The PDK used here is ASAP7 with modified .lib files: the timing, capacitance and power values were changed, while the .lef, .gds and wire RC files are unchanged. All results below are for the modified .lib, and differ from what the original PDK gives.

## src/rtl/inst_fetch_pkg.sv

```systemverilog
// Shared types and constants for the instruction fetch sequencer.
package inst_fetch_pkg;

  typedef enum logic [1:0] {
    ST_RUN   = 2'd0,
    ST_HALT  = 2'd1,
    ST_FAULT = 2'd2
  } fetch_state_t;

  localparam logic [7:0] LAST_ADDR_DEFAULT = 8'h48;
  localparam logic [7:0] WORD_BYTES        = 8'd4;

endpackage

```

## src/rtl/inst_fetch_queue.sv

```systemverilog
// Two-entry {data, pc} FIFO between the ROM capture point and decode.
// Entry 0 is always the head; a pop shifts entry 1 down.
module inst_fetch_queue (
  input  logic        clk,
  input  logic        rst_n,
  input  logic        push,
  input  logic [31:0] push_data,
  input  logic [7:0]  push_pc,
  input  logic        pop,
  input  logic        flush,
  output logic        head_valid,
  output logic [31:0] head_data,
  output logic [7:0]  head_pc,
  output logic [1:0]  count
);

  logic [31:0] data0_q, data1_q;
  logic [7:0]  pc0_q, pc1_q;
  logic [1:0]  count_q;
  logic        do_pop, do_push;

  assign do_pop  = pop && (count_q != 2'd0);
  // A push into a full queue is only legal when the head leaves the same cycle.
  assign do_push = push && ((count_q != 2'd2) || do_pop);

  always_ff @(posedge clk) begin
    if (!rst_n) begin
      data0_q <= 32'h0;
      data1_q <= 32'h0;
      pc0_q   <= 8'h00;
      pc1_q   <= 8'h00;
      count_q <= 2'd0;
    end else if (flush) begin
      count_q <= 2'd0;
    end else begin
      case ({do_push, do_pop})
        2'b10: begin
          if (count_q == 2'd0) begin
            data0_q <= push_data;
            pc0_q   <= push_pc;
          end else begin
            data1_q <= push_data;
            pc1_q   <= push_pc;
          end
          count_q <= count_q + 2'd1;
        end
        2'b01: begin
          data0_q <= data1_q;
          pc0_q   <= pc1_q;
          count_q <= count_q - 2'd1;
        end
        2'b11: begin
          if (count_q == 2'd1) begin
            data0_q <= push_data;
            pc0_q   <= push_pc;
          end else begin
            data0_q <= data1_q;
            pc0_q   <= pc1_q;
            data1_q <= push_data;
            pc1_q   <= push_pc;
          end
        end
        default: ;
      endcase
    end
  end

  assign head_valid = (count_q != 2'd0);
  assign head_data  = data0_q;
  assign head_pc    = pc0_q;
  assign count      = count_q;

endmodule

```

## src/rtl/inst_fetch.sv

```systemverilog
// Instruction fetch sequencer: drives the registered ROM, captures words one
// cycle later, and hands them to decode with redirect, halt and fault handling.
module inst_fetch
  import inst_fetch_pkg::*;
#(
  parameter logic [7:0] LAST_ADDR = LAST_ADDR_DEFAULT
) (
  input  logic        clk,
  input  logic        rst_n,
  output logic [7:0]  Address,
  input  logic [31:0] InstIn,
  input  logic        redirect_valid,
  input  logic [7:0]  redirect_target,
  output logic        inst_valid,
  input  logic        inst_ready,
  output logic [31:0] inst_data,
  output logic [7:0]  inst_pc,
  output logic        halted,
  output logic        fault,
  output logic [1:0]  fsm_state
);

  // Handshake: a word transfers on every cycle where inst_valid && inst_ready;
  // while inst_valid && !inst_ready the head (inst_data, inst_pc) is held.

  fetch_state_t state_q;
  logic [7:0]   pc_q, live_pc_q;
  logic         live_q, halted_q, fault_q;
  logic         pop, push, flush, issue;
  logic [1:0]   q_count;
  logic [2:0]   load, limit;

  assign pop   = inst_valid && inst_ready;
  assign flush = redirect_valid || (state_q == ST_FAULT);
  assign push  = live_q && !flush;

  // Queued plus in-flight words must leave room for the word issued now.
  assign load  = {1'b0, q_count} + {2'b00, live_q};
  assign limit = 3'd2 + {2'b00, pop};
  assign issue = (state_q == ST_RUN) && !redirect_valid &&
                 (pc_q <= LAST_ADDR) && (load < limit);

  inst_fetch_queue u_fetch_queue (
    .clk        (clk),
    .rst_n      (rst_n),
    .push       (push),
    .push_data  (InstIn),
    .push_pc    (live_pc_q),
    .pop        (pop),
    .flush      (flush),
    .head_valid (inst_valid),
    .head_data  (inst_data),
    .head_pc    (inst_pc),
    .count      (q_count)
  );

  always_ff @(posedge clk) begin
    if (!rst_n) begin
      state_q   <= ST_RUN;
      pc_q      <= 8'h00;
      live_q    <= 1'b0;
      live_pc_q <= 8'h00;
      halted_q  <= 1'b0;
      fault_q   <= 1'b0;
    end else begin
      case (state_q)
        ST_RUN, ST_HALT: begin
          if (redirect_valid) begin
            live_q <= 1'b0;
            if (redirect_target[1:0] == 2'b00) begin
              pc_q     <= redirect_target;
              state_q  <= ST_RUN;
              halted_q <= 1'b0;
            end else begin
              state_q <= ST_FAULT;
              fault_q <= 1'b1;
            end
          end else begin
            live_q <= issue;
            if (issue) begin
              live_pc_q <= pc_q;
              pc_q      <= pc_q + WORD_BYTES;
            end
            if ((state_q == ST_RUN) && (pc_q > LAST_ADDR)) begin
              state_q  <= ST_HALT;
              halted_q <= 1'b1;
            end
          end
        end
        default: begin
          live_q <= 1'b0;
        end
      endcase
    end
  end

  assign Address   = pc_q;
  assign halted    = halted_q;
  assign fault     = fault_q;
  assign fsm_state = state_q;

endmodule

```

## config.mk

```make
export PLATFORM = asap7
export DESIGN_NAME = inst_fetch
export DESIGN_NICKNAME = d
export VERILOG_FILES = /design/src/rtl/inst_fetch_pkg.sv /design/src/rtl/inst_fetch_queue.sv /design/src/rtl/inst_fetch.sv
export SDC_FILE = /design/constraint.sdc
export NUM_CORES = 1
export LEC_CHECK = 0
export BUFFER_PORTS_ARGS = -buffer_cell BUFx4_ASAP7_75t_R
export CAP_MARGIN = 25
export CORE_ASPECT_RATIO = 0.7
export CORE_MARGIN = 1.5
export CORE_UTILIZATION = 50
export CORNER = WC
export CTS_BUF_LIST = BUFx16f_ASAP7_75t_R
export CTS_CLUSTER_DIAMETER = 40
export DETAILED_ROUTE_END_ITERATION = 8
export GPL_TIMING_DRIVEN = 1
export PLACE_DENSITY = 0.83
export SLEW_MARGIN = 5
export SYNTH_ARGS = -nofsm -noshare
export SYNTH_HDL_FRONTEND = slang
export SYNTH_SLANG_ARGS = --single-unit
export WC_NLDM_LIB_FILES = /design/modified/asap7sc7p5t_AO_RVT_SS_nldm_211120.lib /design/modified/asap7sc7p5t_INVBUF_RVT_SS_nldm_220122.lib /design/modified/asap7sc7p5t_OA_RVT_SS_nldm_211120.lib /design/modified/asap7sc7p5t_SIMPLE_RVT_SS_nldm_211120.lib /design/modified/asap7sc7p5t_SEQ_RVT_SS_nldm_220123.lib
```

## constraint.sdc

```tcl
# times in ps, capacitances in fF
create_clock -name clk -period 500 [get_ports clk]
set_input_delay 100 -clock clk [delete_from_list [all_inputs] [get_ports clk]]
set_output_delay 100 -clock clk [all_outputs]
set_load 1 [all_outputs]
```

## asap7_excerpts/config.mk

```make
# Some lines of asap7/config.mk
# The design's config.mk overrides what is set with ?=.
export DONT_USE_CELLS          = *x1p*_ASAP7* *xp*_ASAP7*
export DONT_USE_CELLS          += SDF* ICG*
export MIN_ROUTING_LAYER       ?= M2
export MIN_CLK_ROUTING_LAYER   ?= M4
export MAX_ROUTING_LAYER       ?= M7
```

## asap7_excerpts/tech.lef

```lef
# Some lines of asap7/lef/asap7_tech_1x_201209.lef
LAYER M1
  TYPE ROUTING ;
  DIRECTION VERTICAL ;
  PITCH 0.036 ;
  WIDTH 0.018 ;
END M1
LAYER M2
  TYPE ROUTING ;
  DIRECTION HORIZONTAL ;
  WIDTH 0.018 ;
  PITCH 0.045 0.036 ;
END M2
LAYER M3
  TYPE ROUTING ;
  DIRECTION VERTICAL ;
  PITCH 0.036 ;
  WIDTH 0.018 ;
END M3
LAYER M4
  TYPE ROUTING ;
  DIRECTION HORIZONTAL ;
  PITCH 0.048 ;
  WIDTH 0.024 ;
END M4
LAYER M5
  TYPE ROUTING ;
  DIRECTION VERTICAL ;
  PITCH 0.048 ;
  WIDTH 0.024 ;
END M5
LAYER M6
  TYPE ROUTING ;
  DIRECTION HORIZONTAL ;
  PITCH 0.064 ;
  WIDTH 0.032 ;
END M6
LAYER M7
  TYPE ROUTING ;
  DIRECTION VERTICAL ;
  PITCH 0.064 ;
  WIDTH 0.032 ;
  TYPE ROUTING ;
  DIRECTION VERTICAL ;
END M7
# Some lines of asap7/lef/asap7sc7p5t_28_R_1x_220121a.lef
SITE asap7sc7p5t
  CLASS CORE ;
  SIZE 0.054 BY 0.270 ;
END asap7sc7p5t
```

## asap7_excerpts/setRC.tcl

```tcl
# Some lines of asap7/setRC.tcl
# Resistance in kohm and capacitance in fF, per um of wire. Final timing uses extracted values instead.
set_layer_rc -layer M2 -resistance 4.62311E-02 -capacitance 1.84542E-01
set_layer_rc -layer M3 -resistance 3.63251E-02 -capacitance 1.53955E-01
set_layer_rc -layer M4 -resistance 2.03083E-02 -capacitance 1.89434E-01
set_layer_rc -layer M5 -resistance 1.93005E-02 -capacitance 1.71593E-01
set_layer_rc -layer M6 -resistance 1.18619E-02 -capacitance 1.76146E-01
set_layer_rc -layer M7 -resistance 1.25311E-02 -capacitance 1.47030E-01
set_wire_rc -signal -resistance 3.23151E-02 -capacitance 1.73323E-01
set_wire_rc -clock -resistance 5.13971E-02 -capacitance 1.44549E-01
```

## asap7_excerpts/modified/cells.lib

```liberty
/* Modified .lib (not the original ASAP7 values) */
/* Excerpt of the modified library that the flow read. It holds, for a selection of cell families,
   the type with the most total area after synthesis (run 1). Some cells of the worst setup path
   after synthesis (run 1) are included. Some of that path's arcs have their delay table, with only
   the index points near the path's slews and loads. The other tables are samples, cut to their
   first index points. Units and nominal conditions, the same in each file, are given once. Other
   cells, attributes and tables are omitted. */
/* /design/modified/asap7sc7p5t_AO_RVT_SS_nldm_211120.lib (modified) */
library (asap7sc7p5t_AO_RVT_SS_nldm_211120) {
  delay_model : table_lookup;
  capacitive_load_unit (1,ff);
  leakage_power_unit : "1pW";
  time_unit : "1ps";
  voltage_unit : "1V";
  input_threshold_pct_fall : 50;
  input_threshold_pct_rise : 50;
  nom_voltage : 0.63;
  output_threshold_pct_fall : 50;
  output_threshold_pct_rise : 50;
  slew_lower_threshold_pct_fall : 10;
  slew_lower_threshold_pct_rise : 10;
  slew_upper_threshold_pct_fall : 90;
  slew_upper_threshold_pct_rise : 90;
  lu_table_template (delay_template_7x7_x1) {
    variable_1 : input_net_transition;
    variable_2 : total_output_net_capacitance;
  }
  cell (AO21x1_ASAP7_75t_R) {
    area : 0.08748;
    pin (Y) {
      direction : output;
      function : "(A1 * A2) + (B)";
      timing () {
        related_pin : "A2";
        timing_sense : positive_unate;
        timing_type : combinational;
        cell_rise (delay_template_7x7_x1) {
          index_1 ("40, 80");
          index_2 ("0.72, 1.44");
          values ( \
            "35.8446, 41.2582", \
            "43.5841, 49.1002" \
          );
        }
      }
    }
    pin (A1) {
      direction : input;
      capacitance : 0.591682;
    }
    pin (A2) {
      direction : input;
      capacitance : 0.60749;
    }
    pin (B) {
      direction : input;
      capacitance : 0.608512;
    }
  }
  cell (AO32x1_ASAP7_75t_R) {
    area : 0.11664;
    leakage_power () {
      value : 1939.22;
    }
    pin (Y) {
      direction : output;
      function : "(A1 * A2 * A3) + (B1 * B2)";
    }
    pin (A1) {
      direction : input;
      capacitance : 0.537025;
    }
    pin (A2) {
      direction : input;
      capacitance : 0.440282;
    }
    pin (A3) {
      direction : input;
      capacitance : 0.495827;
    }
    pin (B1) {
      direction : input;
      capacitance : 0.477701;
    }
    pin (B2) {
      direction : input;
      capacitance : 0.429058;
    }
  }
}
/* /design/modified/asap7sc7p5t_INVBUF_RVT_SS_nldm_220122.lib (modified) */
library (asap7sc7p5t_INVBUF_RVT_SS_nldm_211120) {
  lu_table_template (delay_template_7x7_x1) {
    variable_1 : input_net_transition;
    variable_2 : total_output_net_capacitance;
  }
  cell (BUFx2_ASAP7_75t_R) {
    area : 0.0729;
    leakage_power () {
      value : 1867.04;
    }
    pin (Y) {
      direction : output;
      function : "A";
      timing () {
        related_pin : "A";
        timing_sense : positive_unate;
        timing_type : combinational;
        cell_rise (delay_template_7x7_x1) {
          index_1 ("5, 10");
          index_2 ("2.88, 5.76, 11.52");
          values ( \
            "29.7048, 39.3654, 58.0474", \
            "31.6256, 41.1868, 59.9505" \
          );
        }
      }
    }
    pin (A) {
      direction : input;
      capacitance : 0.521695;
    }
  }
  cell (BUFx6f_ASAP7_75t_R) {
    area : 0.1458;
    pin (Y) {
      direction : output;
      function : "A";
      timing () {
        related_pin : "A";
        timing_sense : positive_unate;
        timing_type : combinational;
        cell_fall (delay_template_7x7_x1) {
          index_1 ("40, 80");
          index_2 ("2.88, 5.76, 11.52");
          values ( \
            "35.6888, 39.0962, 44.7122", \
            "45.8207, 49.4843, 55.4354" \
          );
        }
      }
    }
    pin (A) {
      direction : input;
      capacitance : 1.15282;
    }
  }
  cell (INVx1_ASAP7_75t_R) {
    area : 0.04374;
    leakage_power () {
      value : 1237.53;
    }
    pin (Y) {
      direction : output;
      function : "!A";
      timing () {
        related_pin : "A";
        timing_sense : negative_unate;
        timing_type : combinational;
        cell_rise (delay_template_7x7_x1) {
          index_1 ("5, 10, 20");
          index_2 ("0.72, 1.44");
          values ( \
            "8.74371, 12.8685", \
            "10.3008, 14.4541", \
            "13.3848, 17.6253" \
          );
        }
      }
    }
    pin (A) {
      direction : input;
      capacitance : 0.625067;
    }
  }
}
/* /design/modified/asap7sc7p5t_OA_RVT_SS_nldm_211120.lib (modified) */
library (asap7sc7p5t_OA_RVT_SS_nldm_211120) {
  lu_table_template (delay_template_7x7_x1) {
    variable_1 : input_net_transition;
    variable_2 : total_output_net_capacitance;
  }
  power_lut_template (power_template_7x7_x1) {
    variable_1 : input_transition_time;
    variable_2 : total_output_net_capacitance;
  }
  cell (OA211x2_ASAP7_75t_R) {
    area : 0.11664;
    leakage_power () {
      value : 3075.27;
    }
    pin (Y) {
      direction : output;
      function : "(A1 * B * C) + (A2 * B * C)";
      timing () {
        related_pin : "A2";
        timing_sense : positive_unate;
        timing_type : combinational;
        cell_rise (delay_template_7x7_x1) {
          index_1 ("20, 40");
          index_2 ("1.44, 2.88");
          values ( \
            "61.8961, 71.5434", \
            "71.2564, 80.8779" \
          );
        }
      }
      internal_power () {
        related_pin : "C";
        when : "(!A1 * A2 * B)";
        rise_power (power_template_7x7_x1) {
          index_1 ("5, 10, 20");
          index_2 ("1.44, 2.88, 5.76");
          values ( \
            "0.160066, 0.164261, 0.170225", \
            "0.159314, 0.163521, 0.16954", \
            "0.157989, 0.16253, 0.168465" \
          );
        }
      }
    }
    pin (A1) {
      direction : input;
      capacitance : 0.592799;
    }
    pin (A2) {
      direction : input;
      capacitance : 0.630638;
    }
    pin (B) {
      direction : input;
      capacitance : 0.478074;
    }
    pin (C) {
      direction : input;
      capacitance : 0.491454;
    }
  }
}
/* /design/modified/asap7sc7p5t_SIMPLE_RVT_SS_nldm_211120.lib (modified) */
library (asap7sc7p5t_SIMPLE_RVT_SS_nldm_211120) {
  lu_table_template (delay_template_7x7_x1) {
    variable_1 : input_net_transition;
    variable_2 : total_output_net_capacitance;
  }
  power_lut_template (power_template_7x7_x1) {
    variable_1 : input_transition_time;
    variable_2 : total_output_net_capacitance;
  }
  cell (AND3x1_ASAP7_75t_R) {
    area : 0.08748;
    leakage_power () {
      value : 1733.97;
    }
    pin (Y) {
      direction : output;
      function : "(A * B * C)";
    }
    pin (A) {
      direction : input;
      capacitance : 0.685835;
    }
    pin (B) {
      direction : input;
      capacitance : 0.638916;
    }
    pin (C) {
      direction : input;
      capacitance : 0.637929;
    }
  }
  cell (AND4x1_ASAP7_75t_R) {
    area : 0.10206;
    pin (Y) {
      direction : output;
      function : "(A * B * C * D)";
      timing () {
        related_pin : "D";
        timing_sense : positive_unate;
        timing_type : combinational;
        cell_rise (delay_template_7x7_x1) {
          index_1 ("10, 20, 40");
          index_2 ("1.44, 2.88, 5.76");
          values ( \
            "44.9038, 54.5919, 71.8098", \
            "46.5929, 56.2588, 73.4791", \
            "49.522, 59.1587, 76.3814" \
          );
        }
      }
    }
    pin (A) {
      direction : input;
      capacitance : 0.691326;
    }
    pin (B) {
      direction : input;
      capacitance : 0.638676;
    }
    pin (C) {
      direction : input;
      capacitance : 0.634136;
    }
    pin (D) {
      direction : input;
      capacitance : 0.658101;
    }
  }
  cell (NAND2x1_ASAP7_75t_R) {
    area : 0.08748;
    leakage_power () {
      value : 1315.67;
    }
    pin (Y) {
      direction : output;
      function : "(!A) + (!B)";
      timing () {
        related_pin : "B";
        timing_sense : negative_unate;
        timing_type : combinational;
        cell_rise (delay_template_7x7_x1) {
          index_1 ("10, 20, 40, 80");
          index_2 ("0.72, 1.44");
          values ( \
            "18.7079, 25.3438", \
            "23.5143, 29.9084", \
            "30.9614, 39.3795", \
            "41.236, 52.6783" \
          );
        }
      }
      internal_power () {
        related_pin : "B";
        rise_power (power_template_7x7_x1) {
          index_1 ("5, 10, 20");
          index_2 ("0.72, 1.44, 2.88");
          values ( \
            "0.164124, 0.169258, 0.172992", \
            "0.157384, 0.163811, 0.168263", \
            "0.152149, 0.155616, 0.162107" \
          );
        }
      }
    }
    pin (A) {
      direction : input;
      capacitance : 0.841658;
    }
    pin (B) {
      direction : input;
      capacitance : 0.841244;
    }
  }
  cell (NAND3x2_ASAP7_75t_R) {
    area : 0.2916;
    pin (Y) {
      direction : output;
      function : "(!A) + (!B) + (!C)";
      timing () {
        related_pin : "B";
        timing_sense : negative_unate;
        timing_type : combinational;
        cell_fall (delay_template_7x7_x1) {
          index_1 ("20, 40, 80");
          index_2 ("1.44, 2.88, 5.76");
          values ( \
            "21.889, 26.3464, 34.7908", \
            "26.698, 32.1142, 41.603", \
            "33.0823, 40.0411, 51.8835" \
          );
        }
      }
    }
    pin (A) {
      direction : input;
      capacitance : 2.24519;
    }
    pin (B) {
      direction : input;
      capacitance : 2.19244;
    }
    pin (C) {
      direction : input;
      capacitance : 2.00771;
    }
  }
  cell (NOR2x1_ASAP7_75t_R) {
    area : 0.08748;
    leakage_power () {
      value : 1474.26;
    }
    pin (Y) {
      direction : output;
      function : "(!A * !B)";
      timing () {
        related_pin : "A";
        timing_sense : negative_unate;
        timing_type : combinational;
        cell_rise (delay_template_7x7_x1) {
          index_1 ("5, 10, 20");
          index_2 ("0.72, 1.44");
          values ( \
            "20.7776, 27.7063", \
            "23.2094, 30.1895", \
            "27.4193, 34.4515" \
          );
        }
      }
    }
    pin (A) {
      direction : input;
      capacitance : 1.00602;
    }
    pin (B) {
      direction : input;
      capacitance : 1.02255;
    }
  }
  cell (OR2x2_ASAP7_75t_R) {
    area : 0.08748;
    leakage_power () {
      value : 1724.87;
    }
    pin (Y) {
      direction : output;
      function : "(A) + (B)";
      timing () {
        related_pin : "A";
        timing_sense : positive_unate;
        timing_type : combinational;
        cell_rise (delay_template_7x7_x1) {
          index_1 ("5, 10");
          index_2 ("1.44, 2.88");
          values ( \
            "30.2154, 36.3614", \
            "32.3965, 38.5368" \
          );
        }
      }
    }
    pin (A) {
      direction : input;
      capacitance : 0.529798;
    }
    pin (B) {
      direction : input;
      capacitance : 0.54524;
    }
  }
  cell (XNOR2x1_ASAP7_75t_R) {
    area : 0.17496;
    leakage_power () {
      value : 5550.46;
    }
    pin (Y) {
      direction : output;
      function : "(A * B) + (!A * !B)";
      timing () {
        related_pin : "A";
        timing_sense : positive_unate;
        timing_type : combinational;
        when : "B";
        cell_rise (delay_template_7x7_x1) {
          index_1 ("5, 10");
          index_2 ("0.72, 1.44");
          values ( \
            "28.5161, 31.952", \
            "29.9656, 33.3218" \
          );
        }
      }
    }
    pin (A) {
      direction : input;
      capacitance : 1.37917;
    }
    pin (B) {
      direction : input;
      capacitance : 1.3879;
    }
  }
}
/* /design/modified/asap7sc7p5t_SEQ_RVT_SS_nldm_220123.lib (modified) */
library (asap7sc7p5t_SEQ_RVT_SS_nldm_220123) {
  lu_table_template (delay_template_7x7) {
    variable_1 : input_net_transition;
    variable_2 : total_output_net_capacitance;
  }
  power_lut_template (passive_power_template_7x1) {
    variable_1 : input_transition_time;
  }
  cell (DFFHQNx1_ASAP7_75t_R) {
    area : 0.2916;
    leakage_power () {
      value : 2990.83;
    }
    pin (QN) {
      direction : output;
      function : "IQN";
      timing () {
        related_pin : "CLK";
        timing_sense : non_unate;
        timing_type : rising_edge;
        cell_rise (delay_template_7x7) {
          index_1 ("5, 10");
          index_2 ("0.72, 1.44, 2.88");
          values ( \
            "74.405, 82.6575, 96.1705", \
            "76.3565, 84.6034, 98.1229" \
          );
        }
      }
    }
    pin (CLK) {
      direction : input;
      capacitance : 0.544898;
      internal_power () {
        when : "(!D * !QN)";
        fall_power (passive_power_template_7x1) {
          index_1 ("5, 10, 20");
          values ( \
            "0.361042, 0.359359, 0.356082" \
          );
        }
      }
    }
    pin (D) {
      direction : input;
      capacitance : 0.640166;
    }
    ff (IQN,IQNN) {
      clocked_on : "CLK";
      next_state : "!D";
    }
  }
}
```

Results with the modified .lib:
Word-level counts from Yosys, hierarchy flattened:

Index checks and enable logic that the tools add are counted.

* add/sub/neg operators: 5
* multipliers: 0
* div/mod/pow operators: 0
* magnitude comparators: 3
* eq/ne operators: 11
* shift-type cells: 0
* multiplexer cells: 22
* bitwise logic cells: 5
* reductions and logical operators: 31

Operators with widths (count)
* 2-to-1 mux 32 bit: 4
* one-hot mux 32 bit (3 select lines): 1
* one-hot mux 32 bit (2 select lines): 1
* 2-to-1 mux 8 bit: 7
* one-hot mux 8 bit (3 select lines): 1
* one-hot mux 8 bit (2 select lines): 1
* AND reduction 3 bit: 5
* nonzero test 2 bit: 5
* adder 8 x 3 -> 8 bit (second input constant): 1
* > comparator 8 x 7 -> 1 bit (second input constant): 1
* less-or-equal comparator 8 x 7 -> 1 bit (second input constant): 1
* logical AND 1 bit: 8
* equality test 2 x 1 -> 1 bit (second input constant): 3
* equality test 2 bit (second input constant): 3
* zero test 2 bit: 3
* 2-to-1 mux 2 bit: 3
* != test 2 bit (second input constant): 3
* NOT 1 bit: 5
* != test 2 x 1 -> 1 bit (second input constant): 2
* one-hot mux 2 bit (2 select lines): 1
* AND reduction 4 bit: 1
* OR reduction 2 bit: 2
* adder 2 x 1 -> 3 bit: 1
* adder 2 x 1 -> 3 bit (first input constant): 1
* other kinds (9): 13

* flip-flop bits (word level): 103
* latch bits: 0
* RAM bits: 0
* memory bits (read-only): 0
* bits of input ports: 44
* output and inout port bits: 53
* logic and storage cells: 88
* memories: 0

Longest topological paths before layout:

Gate-level depths: netlist (run 1).

* depth in word-level cells: 8
* mapped depth: 8
* depth with buffers taken out: 5

Cells and area by module:

A second synthesis (run 1) with hierarchy kept.

* cells, all modules: 609
* area, all modules: 74.387 sq um

Modules (own cells, without submodules)
* inst_fetch_queue: times used 1, cells an instance 482, area an instance 58.947 sq um, seq. area each 23.911 sq um
* inst_fetch: times used 1, cells an instance 127, area an instance 15.440 sq um, seq. area each 6.124 sq um

Least setup slack after synthesis (run 1):

No wires, ideal clock.

* path type: input to register
* start: input port inst_ready
* end: register pc_q[7] (netlist: Address[7])
* setup time: 32.3 ps
* arrival time: 402.1 ps
* required time: 467.7 ps
* path slack: 65.6 ps
* cell stages on the path: 7
* buffers on the path: 2
* cell sequence: BUFx2 AO21x1 AND4x1 NAND3x2 BUFx6f NAND2x1 OA211x2

* cells in the longest elaborated chain, start to end: 6

Ends and longest elaborated chain
* start: declaration: RTL line inst_fetch.sv:15 `input logic inst_ready,`
* logical AND 1 bit: RTL line inst_fetch.sv:33 `assign pop = inst_valid && inst_ready;`
* adder 2 x 1 -> 3 bit: RTL line inst_fetch.sv:39 `assign limit = 3'd2 + {2'b00, pop};`
* less-than comparator 3 bit: RTL line inst_fetch.sv:41 `(pc_q <= LAST_ADDR) && (load < limit);`
* logical AND 1 bit: RTL line inst_fetch.sv:41
* nonzero test 2 bit (no source line)
* AND reduction 3 bit (no source line)
* end signal: assignment: RTL line inst_fetch.sv:71 `pc_q <= redirect_target;`
* end signal: assignment: RTL line inst_fetch.sv:82 `pc_q <= pc_q + WORD_BYTES;`
* end: declaration: RTL line inst_fetch.sv:27 `logic [7:0] pc_q, live_pc_q;`

Every way passes these cells.
A chain may end at the register's enable or synchronous reset.

Final worst setup path (run 1):

* start: register u_fetch_queue.count_q[1] (netlist: u_fetch_queue.count[1])
* end: register u_fetch_queue.data0_q[20] (netlist: u_fetch_queue.head_data[20])

* cells in the longest elaborated chain, start to end: 8
* elaborated cells on any way between the ends: 16
* those cells by class: eq/ne: 6; mux: 2; reduce/logical: 8

Ends and longest elaborated chain
* start: declaration: RTL line inst_fetch_queue.sv:19 `logic [1:0] count_q;`
* start signal: assignment: RTL line inst_fetch_queue.sv:45 `count_q <= count_q + 2'd1;`
* start signal: assignment: RTL line inst_fetch_queue.sv:50 `count_q <= count_q - 2'd1;`
* nonzero test 2 bit: RTL line inst_fetch_queue.sv:22, inst_fetch_queue.sv:68
* logical AND 1 bit: RTL line inst_fetch.sv:33
* logical AND 1 bit: RTL line inst_fetch_queue.sv:22 `assign do_pop = pop && (count_q != 2'd0);`
* logical OR 1 bit: RTL line inst_fetch_queue.sv:24 `assign do_push = push && ((count_q != 2'd2) || do_pop);`
* logical AND 1 bit: RTL line inst_fetch_queue.sv:24
* equality test 2 bit / equality test 2 x 1 -> 1 bit (equally long branches): RTL line inst_fetch_queue.sv:36 `case ({do_push, do_pop})`
* != test 2 x 1 -> 1 bit (no source line) / nonzero test 3 bit (equally long branches)
* AND reduction 3 bit (no source line)
* end signal: assignment: RTL line inst_fetch_queue.sv:39 `data0_q <= push_data;`
* end signal: assignment: RTL line inst_fetch_queue.sv:48 `data0_q <= data1_q;`
* end signal: assignment: RTL line inst_fetch_queue.sv:54 `data0_q <= push_data;`
* end: declaration: RTL line inst_fetch_queue.sv:17 `logic [31:0] data0_q, data1_q;`

Several ways; a longest one is shown, not always the timed one.

Cells and area after synthesis (run 1), for the excerpt's cell types:

Cells by type
* DFFHQNx1: count 103, total area 30.035 sq um
* NAND2x1: count 98, total area 8.573 sq um
* OA211x2: count 53, total area 6.182 sq um
* AO32x1: count 40, total area 4.666 sq um
* OR2x2: count 42, total area 3.674 sq um
* INVx1: count 66, total area 2.887 sq um
* BUFx2: count 30, total area 2.187 sq um
* AND3x1: count 10, total area 0.875 sq um
* AO21x1: count 9, total area 0.787 sq um
* NOR2x1: count 5, total area 0.437 sq um
* AND4x1: count 4, total area 0.408 sq um
* BUFx6f: count 2, total area 0.292 sq um
* NAND3x2: count 1, total area 0.292 sq um
* XNOR2x1: count 1, total area 0.175 sq um
* types not in the excerpt (18): count 47, total area 5.365 sq um
* all cells: count 511, total area 66.835 sq um

Worst setup path after synthesis (run 1), arc by arc:

No wires, ideal clock.

* path type: input to register
* input arrival: 100.0 ps

Arc by arc
* BUFx2: pins A -> Y, edge in and out rise -> rise, slew at the input 0.0 ps, load 7.16 fF, arc delay 42.0 ps
* AO21x1: pins A2 -> Y, edge in and out rise -> rise, slew at the input 56.1 ps, load 0.66 fF, arc delay 38.5 ps
* AND4x1: pins D -> Y, edge in and out rise -> rise, slew at the input 19.1 ps, load 2.83 fF, arc delay 55.8 ps
* NAND3x2: pins B -> Y, edge in and out rise -> fall, slew at the input 46.6 ps, load 3.63 fF, arc delay 36.0 ps
* BUFx6f: pins A -> Y, edge in and out fall -> fall, slew at the input 43.4 ps, load 8.11 fF, arc delay 42.3 ps
* NAND2x1: pins B -> Y, edge in and out fall -> rise, slew at the input 21.6 ps, load 0.63 fF, arc delay 23.3 ps
* OA211x2: pins A2 -> Y, edge in and out rise -> rise, slew at the input 36.4 ps, load 0.64 fF, arc delay 64.2 ps

* arrival time: 402.1 ps
* required time: 467.7 ps
* path slack: 65.6 ps

Results with the modified .lib:
==> impl_metrics.ini, run 1 <==
[drt]
routed_wirelength_mm = 1.34
highest-signal-layer = M5
detail_route.drc_violations = 0
drt-m2-wl_um = 518
detail_route.vias_per_cell = 7.19
detailroute.via_count = 4797
dr_wl_m4_um = 152
route.antenna.remaining_nets = 0
first_iter_violations = 169
first_pass_iters = 4
routedWlPerCell_um = 2.01
detailroute.wirelength.m3_um = 625

[final_layout]
proportion_of_layout_cells_with_a_drive_suffix_above_1_pct = 41.0
finished_layout_cells = 667
areaGrowthSynthToFinish_pct = 21.0
final.fill_count = 631
design_area_um2 = 80.9
num-nets-final = 636
num_antenna_cells = 0

[setup_path]
r2r_start = u_fetch_queue.count[1]
worstReg2RegEnd = u_fetch_queue.head_data[20]
crit_fanout = 40
regToRegSetupSlack_ps = 40
cp-endpoint = u_fetch_queue.head_data[20]
critical_path_class = flip-flop to flip-flop
cp_data_required_time_ps = 543
r2r_cells = 6
crit_arrival_ps = 502
crit_start = u_fetch_queue.count[1]
startpoint_type = flip-flop
worstSetupEndpointType = flip-flop

[floorplanning]
die_height_um = 12.7
ios = 97
placementRows = 35
die_w_um = 16.8
initial_core_util_pct = 51.4
core_area_um2 = 130
overall_die_area_um2 = 213

[clock_tree]
total_number_of_h_tree_levels = 3
clock_latency_ps = 68
post_cts_resize_count = 0
cts.repair_timing.setup_buffer_count = 0
number_of_buffers_inserted_during_clock_tree_synthesis = 9
cts.root.buffer_cell = BUFx16f
cts_tree = done
cts.clk_slew.worst_paths_ps = 19
clockBufferDepth = 2
cts.hold.buffers_added = 0
numClockSinks = 103

[timing]
top_achievable_clock_speed_mhz = 2180
share_of_the_clock_period_used_by_the_worst_path_after_layout_pct = 91.9
grt_setup_unrepaired = false
final.setup.tns_ps = 0
final_hold_viol_count = 0
timing_max_transition_violations_final = 0
setup_viol_count_final = 0
tightestPinTransition_ps = 149
final.hold.worst_slack_ps = 95.3
slew-limit-headroom_pct = 53.4
final_period_demand_of_the_worst_path_ps = 460
skew_ps = 5.31

[run_status]
status = complete, no violations

[grt]
vias_in_the_first_global_route = 4455
grt_start_max_net_pins = 41
overall_routing_resource_usage_pct = 7.70
grt.overflow.total = 0
grt_first_pass_wirelength_mm = 2.19

[power]
static-leakage-power_nw = 1300
irDropWorstVdd_uv = 2250
totalPowerFinal_mw = 0.404
power_density_relative_to_cell_area_nw_per_um2 = 4990

[logic_synthesis]
synth_ff_type = DFFHQNx1
synth-seq-cells = 103
synthesis.area_per_instance_um2 = 0.131
syn-instance-count = 511
yosysWarnings = 1
synth_seq_area_share_pct = 44.9
yosys.cell_types.count = 32
synth_cell_area_um2 = 66.8
synth_async_sr_flop_share_pct = 0
syn_nets = 555

[placement]
placement.io_buffers = 96
place.detailed.hpwl_um = 948
gp_congestion = 0.558
placed_area_um2 = 77.0
cells_after_dpl = 651

[run]
cap_viol_max_count = 0

[hold_path]
worst_hold_path_type = flip-flop to flip-flop
==> cell usage after synthesis (3+ instances only) <==
cell | number | share of area, %
AND2x2 | 5 | 0.65
AND3x1 | 10 | 1.3
AND4x1 | 4 | 0.61
AO21x1 | 9 | 1.2
AO221x1 | 7 | 1.5
AO32x1 | 40 | 7.0
BUFx2 | 30 | 3.3
BUFx3 | 10 | 1.3
DFFHQNx1 | 103 | 45
INVx1 | 66 | 4.3
NAND2x1 | 98 | 13
NOR2x1 | 5 | 0.65
OA211x2 | 53 | 9.2
OA21x2 | 6 | 0.92
OR2x2 | 42 | 5.5
OR4x1 | 3 | 0.46
==> metal layers <==
layer | GRT usage, % | vias to the layer above
M1 | - | 1891
M6 | 0 | 0
M2 | 18.2 | 2564
M4 | 3.16 | 56
M3 | 14.5 | 286
M7 | 0 | -
M5 | 1.88 | 0
==> worst max-delay path, stage by stage (launching register included) <==
cell      delay [ps]
DFFHQNx1         123
NAND2x2           38
OR2x2             50
AO221x1           55
NOR2x1            35
BUFx6f            55
AO32x1            59
==> registers in the layout, summed over array words and instances (netlist names) <==
name                     cells
live_pc_q                    8
halted                       1
u_fetch_queue.head_data     32
fault                        1
Address                      8
u_fetch_queue.count          2
u_fetch_queue.head_pc        8
u_fetch_queue.pc1_q          8
live_q                       1
fsm_state                    2
u_fetch_queue.data1_q       32
==> report_power, final <==
group          leakage [nW]  switching (mW)  total, mW  internal, mW
sequential              250         0.00531      0.169         0.163
clock                  82.0          0.0841      0.169        0.0851
combinational           970          0.0317     0.0655        0.0329
==> worst min-delay path by stage <==
| stage | cells after the start | to | start |
|---|---|---|---|
| after floorplan | 2 | live_pc_q[7] | live_pc_q[7] |
| after global placement | 2 | live_pc_q[7] | live_pc_q[7] |
| after detailed placement | 2 | live_pc_q[7] | live_pc_q[7] |
| after CTS | 2 | fsm_state[0] | rst_n |
| after global routing | 2 | fsm_state[0] | rst_n |
| final | 2 | live_pc_q[7] | live_pc_q[7] |
==> cell families after synthesis <==
| family | count (synthesis) | share of synthesized area [%] |
|---|---|---|
| and+or+nand+nor | 172 | 23.1 |
| AOI/OAI and AO/OA | 123 | 21.7 |
| buffers and inverters | 111 | 9.77 |
| DFF | 103 | 44.9 |
| xor gates and xnor gates | 2 | 0.502 |
==> cell usage in the layout, fill, tap and decap left out, drive strengths merged <==
master / count
BUF: 124
DFFHQN: 103
NAND2: 99
INV: 72
OA211: 53
OR2: 42
AO32: 41
AND3: 10
AO21: 9
AO221: 7
OA21: 6
NOR2: 5
AND2: 5
AND4: 4
OR4: 3
OAI21: 2
OR3: 2
XNOR2: 2
AO211: 1
AO22: 1
AO31: 1
NAND3: 1
AOI22: 1
AOI21: 1
OR5: 1
CKINVDC: 1
==> stage by stage <==
| stage | setup slack (ps) | utilization (%) |
|---|---|---|
| 6_report | 40.3 | 62.2 |
| 3_5_place_dp | 32.1 | 59.2 |
| 5_1_grt | 28.8 | 62.2 |
| 4_1_cts | 45.1 | 62.2 |
| 3_3_place_gp | 43.4 | 59.2 |
| 2_1_floorplan | 65.6 | - |
==> area by class of cell <==
| type | instances | area [um^2] | share of cell area, % |
|---|---|---|---|
| Multi-Input combinational cell | 297 | 30.3 | 37.5 |
| Timing Repair Buffer | 114 | 11.7 | 14.5 |
| Clock buffer | 10 | 3.21 | 3.97 |
| Clock inverter | 6 | 0.671 | 0.829 |
| Inverter | 67 | 2.95 | 3.64 |
| Tap cell | 70 | 2.04 | 2.52 |
| Sequential cell | 103 | 30.0 | 37.1 |
Power figures use the tool's default switching activity.
==> run 2, diff against run 1 <==
--- a/config.mk
+++ b/config.mk
@@ -15,9 +15,11 @@
 export CTS_CLUSTER_DIAMETER = 40
 export DETAILED_ROUTE_END_ITERATION = 8
 export GPL_TIMING_DRIVEN = 1
-export PLACE_DENSITY = 0.83
+export PLACE_DENSITY = 0.82
 export SLEW_MARGIN = 5
 export SYNTH_ARGS = -nofsm -noshare
 export SYNTH_HDL_FRONTEND = slang
+export SYNTH_HIERARCHICAL = 1
+export SYNTH_MINIMUM_KEEP_SIZE = 0
 export SYNTH_SLANG_ARGS = --single-unit
 export WC_NLDM_LIB_FILES = /design/modified/asap7sc7p5t_AO_RVT_SS_nldm_211120.lib /design/modified/asap7sc7p5t_INVBUF_RVT_SS_nldm_220122.lib /design/modified/asap7sc7p5t_OA_RVT_SS_nldm_211120.lib /design/modified/asap7sc7p5t_SIMPLE_RVT_SS_nldm_211120.lib /design/modified/asap7sc7p5t_SEQ_RVT_SS_nldm_220123.lib
Results with the modified .lib:
==> run 2 against run 1 <==
Net effect: the flow now finishes with violations (setup timing); power is 2.6% lower; cell area increased by 11%; count of clock-buffer cells in the layout stayed put; global-route usage is 1.4 points higher; synthesized area grew 11%; critical path depth grew 2; clock skew up 0.053 ps; flip-flop and latch count did not move; critical path type unchanged.
==> impl_metrics.ini, run 2 <==
[timing]
final_hold_viol_count = 0
setup_viol_count_final = 49
worst_slack_ps = -53.2
grt_setup_unrepaired = true
tightestPinTransition_ps = 152
timing_max_transition_violations_final = 0
slew-limit-headroom_pct = 52.5
share_of_the_clock_period_used_by_the_worst_path_after_layout_pct = 111
top_achievable_clock_speed_mhz = 1810
skew_ps = 5.36
final_period_demand_of_the_worst_path_ps = 553
final.hold.worst_slack_ps = 98.4

[setup_path]
r2r_cells = 8
regToRegSetupSlack_ps = -53
worstSetupEndpointType = flip-flop
crit_arrival_ps = 612
worstReg2RegEnd = u_fetch_queue/head_pc[4]
startpoint_type = flip-flop
cp_data_required_time_ps = 559
crit_start = fsm_state[1]
critical_path_class = flip-flop to flip-flop
r2r_start = fsm_state[1]
crit_fanout = 18

[floorplanning]
core_area_um2 = 145
ios = 97
placementRows = 37
die_height_um = 13.2
overall_die_area_um2 = 232
die_w_um = 17.6
initial_core_util_pct = 51.3

[drt]
detail_route.vias_per_cell = 7.74
route.antenna.remaining_nets = 0
detailroute.via_count = 6072
detail_route.drc_violations = 0
first_pass_iters = 4
routed_wirelength_mm = 1.76
first_iter_violations = 182
routedWlPerCell_um = 2.25

[final_layout]
num_antenna_cells = 0
areaGrowthSynthToFinish_pct = 21.2
num-nets-final = 751
proportion_of_layout_cells_with_a_drive_suffix_above_1_pct = 46.3
final.fill_count = 679
area_occupied_by_multi_input_gates_um2 = 34.1
final_common_cell = INVx1
final_cell_mix = 105 x INVx1, 103 x DFFHQNx1, 96 x BUFx4
seq_area_um2 = 30.0
finished_layout_cells = 785
final_standard_cell_utilization_of_the_core_pct = 62.1

[hold_path]
whs_path_depth = 2
worstHoldStart = live_pc_q[7]
worst_hold_path_type = flip-flop to flip-flop
worst_hold_path.endpoint = live_pc_q[7]

[run_status]
failed_checks = setup timing
status = finished with violations

[logic_synthesis]
yosys.area.top_type_share_pct = 40.4
yosys.cell_types.count = 30
yosysWarnings = 33
synth_top_cells_by_area = DFFHQNx1 40%, OA211x2 14%, OA21x2 7.0%
syn_nets = 653
synthDominantAreaCellType = DFFHQNx1
synth.most_common_cell = INVx1
synth_ff_type = DFFHQNx1
synth_async_sr_flop_share_pct = 0
synthesis.area_per_instance_um2 = 0.122
syn-instance-count = 609
synth-seq-cells = 103
synth_cell_area_um2 = 74.4
synthTopCellsByCount = 107 x INVx1, 103 x DFFHQNx1, 91 x OA211x2
synth_seq_area_share_pct = 40.4

[power]
static-leakage-power_nw = 1600
totalPowerFinal_mw = 0.393
irDropWorstVdd_uv = 2400
power_density_relative_to_cell_area_nw_per_um2 = 4360

[grt]
busiest_layer_in_global_routing = M2
grt_start_max_net_pins = 43
global_route.usage.m2_pct = 21.6
grt_util_m4_pct = 3.45
grt.m3_usage_pct = 17.3
overall_routing_resource_usage_pct = 9.10
vias_in_the_first_global_route = 5573
grt.overflow.total = 0
grt_first_pass_wirelength_mm = 2.79

[placement]
cells_after_dpl = 763
place.detailed.hpwl_mm = 1.20
placement.io_buffers = 96
dp_slack_ps = -71.0
gp_congestion = 0.576

[clock_tree]
cts.hold.buffers_added = 0
total_number_of_h_tree_levels = 3
number_of_buffers_inserted_during_clock_tree_synthesis = 9
cts.root.buffer_cell = BUFx16f
numClockSinks = 103
clock_latency_ps = 68
clockBufferDepth = 2
cts_tree = done
cts.clk_slew.worst_paths_ps = 20

[run]
cap_viol_max_count = 0
run 2: cell types whose count changed in the layout (fill, tap and decap cells not counted), moves of 38 or more:
cell	delta
OR2x2	-41
OA211x2	+38
AND3x1	+42
AO32x1	-40
INVx1	+39
NAND2x1	-95
AO21x1	+49
OA21x2	+45
OR4x1	+39
run 2: how the worst max path moves through the flow:
| stage | to | cells after the start |
|---|---|---|
| 5_1_grt | u_fetch_queue/head_data[3] | 8 |
| 4_1_cts | u_fetch_queue/head_data[3] | 9 |
| 2_1_floorplan | u_fetch_queue/head_data[10] | 9 |
| 6_report | u_fetch_queue/head_pc[4] | 8 |
| 3_5_place_dp | u_fetch_queue/head_data[10] | 9 |
| 3_3_place_gp | u_fetch_queue/head_data[10] | 9 |
run 2: worst max-delay path, cell delays in order, from the launching register on:
cell and delay, ps:
DFFHQNx1 100, INVx3 16, AO21x2 38, NOR2x1 34
OA21x2 79, BUFx6f 48, OA21x2 63, OR4x1 75
OA211x2 89
run 2: timing repair:
item	in CTS	in global routing
resized for setup	9	12
setup endpoints to repair	81	93
gates cloned	1	1
setup buffers	2	3
pin swaps	22	6
run 2: power by group:
group | leakage (nW) | internal (mW) | switching [mW]
registers | 250 | 0.161 | 0.00326
clock network | 82.0 | 0.0852 | 0.0852
logic | 1260 | 0.0283 | 0.0290
total | 1600 | 0.274 | 0.117
run 2: through the flow:
step / setup TNS (ps) / instance area, um^2
after CTS: -1508 / 89.6
after floorplan: -2536 / 74.4
after global routing: -2745 / 90.2
final: -1713 / 90.2
after detailed placement: -4293 / 85.3
after global placement: -3795 / 85.3
run 2: logic make-up after synthesis:
family	count (synthesis)	share of synthesized area, %
AO/OA/AOI/OAI	209	29.7
AND/OR/NAND/NOR	123	15.5
flip-flops	103	40.4
XOR/XNOR	2	0.431
buffers and inverters	172	14.0
run 2: per-layer routing:
layer / vias up / routed length [um] / share of wire, %
M1: 2313 / - / -
M3: 532 / 822 / 47
M5: 0 / 56 / 3.2
M6: 0 / 0 / 0
M4: 71 / 234 / 13
M2: 3156 / 651 / 37
M7: - / 0 / 0
run 2: cell type report:
type | count | area share [%]
multi-input cells | 334 | 37.8
flip-flops and latches | 103 | 33.3
repair buffers | 148 | 16.7
inverters | 111 | 5.53
clock buffers | 10 | 3.56
well taps | 74 | 2.39
clock inverters | 5 | 0.712
==> run 3, diff against run 2 <==
--- a/config.mk
+++ b/config.mk
@@ -16,6 +16,7 @@
 export DETAILED_ROUTE_END_ITERATION = 8
 export GPL_TIMING_DRIVEN = 1
 export PLACE_DENSITY = 0.82
+export SKIP_LAST_GASP = 1
 export SLEW_MARGIN = 5
 export SYNTH_ARGS = -nofsm -noshare
 export SYNTH_HDL_FRONTEND = slang
Results with the modified .lib:
==> run 3 against run 2 <==
Net effect: the flow still finishes with violations (setup timing); critical path depth did not move; via count is 1.2% higher; first-iteration DRC count decreased by 1.1%; sequential share of layout area about the same; utilization decreased by 0.070 points; clock power barely moved; power barely moved; largest power group unchanged; hold slack better by 0.33 ps; wire length fell by 0.34%; cell area shrank 0.11%; combinational power hardly changed; critical endpoint unchanged; worst setup slack got worse by 1.3 ps.
==> impl_metrics.ini, run 3 (synthesis gave the netlist of run 2 again) <==
[timing]
timing_max_transition_violations_final = 0
setup_viol_count_final = 40
top_achievable_clock_speed_mhz = 1800
slew-limit-headroom_pct = 53.1
tightestPinTransition_ps = 150
worst_slack_ps = -54.6
grt_setup_unrepaired = true
final_period_demand_of_the_worst_path_ps = 555
share_of_the_clock_period_used_by_the_worst_path_after_layout_pct = 111
final.setup.tns_ps = -1820
final_hold_viol_count = 0
skew_ps = 5.53

[floorplanning]
die_height_um = 13.2
overall_die_area_um2 = 232
ios = 97
initial_core_util_pct = 51.3
placementRows = 37
die_w_um = 17.6
core_area_um2 = 145

[drt]
detail_route.drc_violations = 0
detailroute.via_count = 6143
routedWlPerCell_um = 2.24
first_pass_iters = 4
route.antenna.remaining_nets = 0
routed_wirelength_mm = 1.76
detail_route.vias_per_cell = 7.84
first_iter_violations = 180

[grt]
grt_first_pass_wirelength_mm = 2.79
vias_in_the_first_global_route = 5572
grt_start_max_net_pins = 43
grt.overflow.total = 0
overall_routing_resource_usage_pct = 9.09

[setup_path]
crit_arrival_ps = 614
startpoint_type = flip-flop
critical_path_class = flip-flop to flip-flop
worstSetupEndpointType = flip-flop
crit_start = fsm_state[1]
r2r_start = fsm_state[1]
crit_fanout = 18
regToRegSetupSlack_ps = -55
cp_data_required_time_ps = 559

[power]
irDropWorstVdd_uv = 2410
static-leakage-power_nw = 1590
power_density_relative_to_cell_area_nw_per_um2 = 4370

[run_status]
status = finished with violations
failed_checks = setup timing

[final_layout]
num-nets-final = 750
final.fill_count = 683
proportion_of_layout_cells_with_a_drive_suffix_above_1_pct = 46.2
final_cell_mix = 105 x INVx1, 103 x DFFHQNx1, 96 x BUFx4
final_common_cell = INVx1
areaGrowthSynthToFinish_pct = 21.1
num_antenna_cells = 0

[clock_tree]
numClockSinks = 103
cts_tree = done
total_number_of_h_tree_levels = 3
clockBufferDepth = 2
number_of_buffers_inserted_during_clock_tree_synthesis = 9
clock_latency_ps = 68
cts.root.buffer_cell = BUFx16f
cts.clk_slew.worst_paths_ps = 20

[placement]
gp_congestion = 0.576
place.detailed.hpwl_mm = 1.20
dp_slack_ps = -71.0
placement.io_buffers = 96

[run]
cap_viol_max_count = 0

[hold_path]
worstHoldStart = live_pc_q[7]
worst_hold_path_type = flip-flop to flip-flop
==> run 3: worst paths after layout <==
path | cells past startpoint | to
worst max-delay path | 8 | u_fetch_queue/head_pc[4]
worst min-delay path | 2 | live_pc_q[7]
worst max register to register | 8 | u_fetch_queue/head_pc[4]
worst min register to register | 2 | live_pc_q[7]
==> run 3: timing repair <==
| action | 4_1_cts | 5_1_grt |
|---|---|---|
| setup endpoints to repair | 81 | 93 |
| pin swaps | 0 | 2 |
| cloned | 1 | 0 |
| hold endpoints to repair | 0 | 0 |
| gates resized for setup | 8 | 11 |
| hold buffers | 0 | 0 |
| setup buffers | 2 | 3 |
==> run 3: worst max-delay path, stage by stage (launching register included) <==
cell and delay, ps:
DFFHQNx1 100, INVx3 16, AO21x2 38, NOR2x1 34, OA21x2 78, BUFx6f 49
OA21x2 65, OR4x1 75, OA211x2 89
==> run 3: area by class of cell <==
class | instances | area, um^2 | share of cell area, %
Multi-Input combinational cell | 334 | 34.1 | 37.9
Clock buffer | 10 | 3.21 | 3.56
Clock inverter | 5 | 0.642 | 0.712
Sequential cell | 103 | 30.0 | 33.3
Timing Repair Buffer | 147 | 14.9 | 16.6
Inverter | 111 | 4.97 | 5.52
Tap cell | 74 | 2.16 | 2.40
==> run 3: per-stage QoR <==
stage               area, um^2  instances  utilization [%]  hold slack, ps  total power [mW]
finish                    90.1        784             62.1            98.7             0.393
global route              90.1        784             62.1             102             0.403
CTS                       89.5        781             61.7            98.5             0.393
detailed placement        85.3        763             58.8            97.7             0.226
global placement          85.3        763             58.8            96.7             0.226
floorplan                 74.4        609                -            91.7             0.210
==> run 3: power breakdown <==
group	switching, mW	internal (mW)
Clock	0.0853	0.0852
Combinational	0.0290	0.0283
Sequential	0.00327	0.161
Total	0.118	0.274
==> run 3: layer usage <==
metal  up-vias  track usage, %  routed length [um]
M6           0               0                   0
M5           0            2.20                  52
M1        2311               -                   -
M7           -               0                   0
M4          62            3.45                 238
M2        3232            21.6                 635
M3         538            17.3                 832
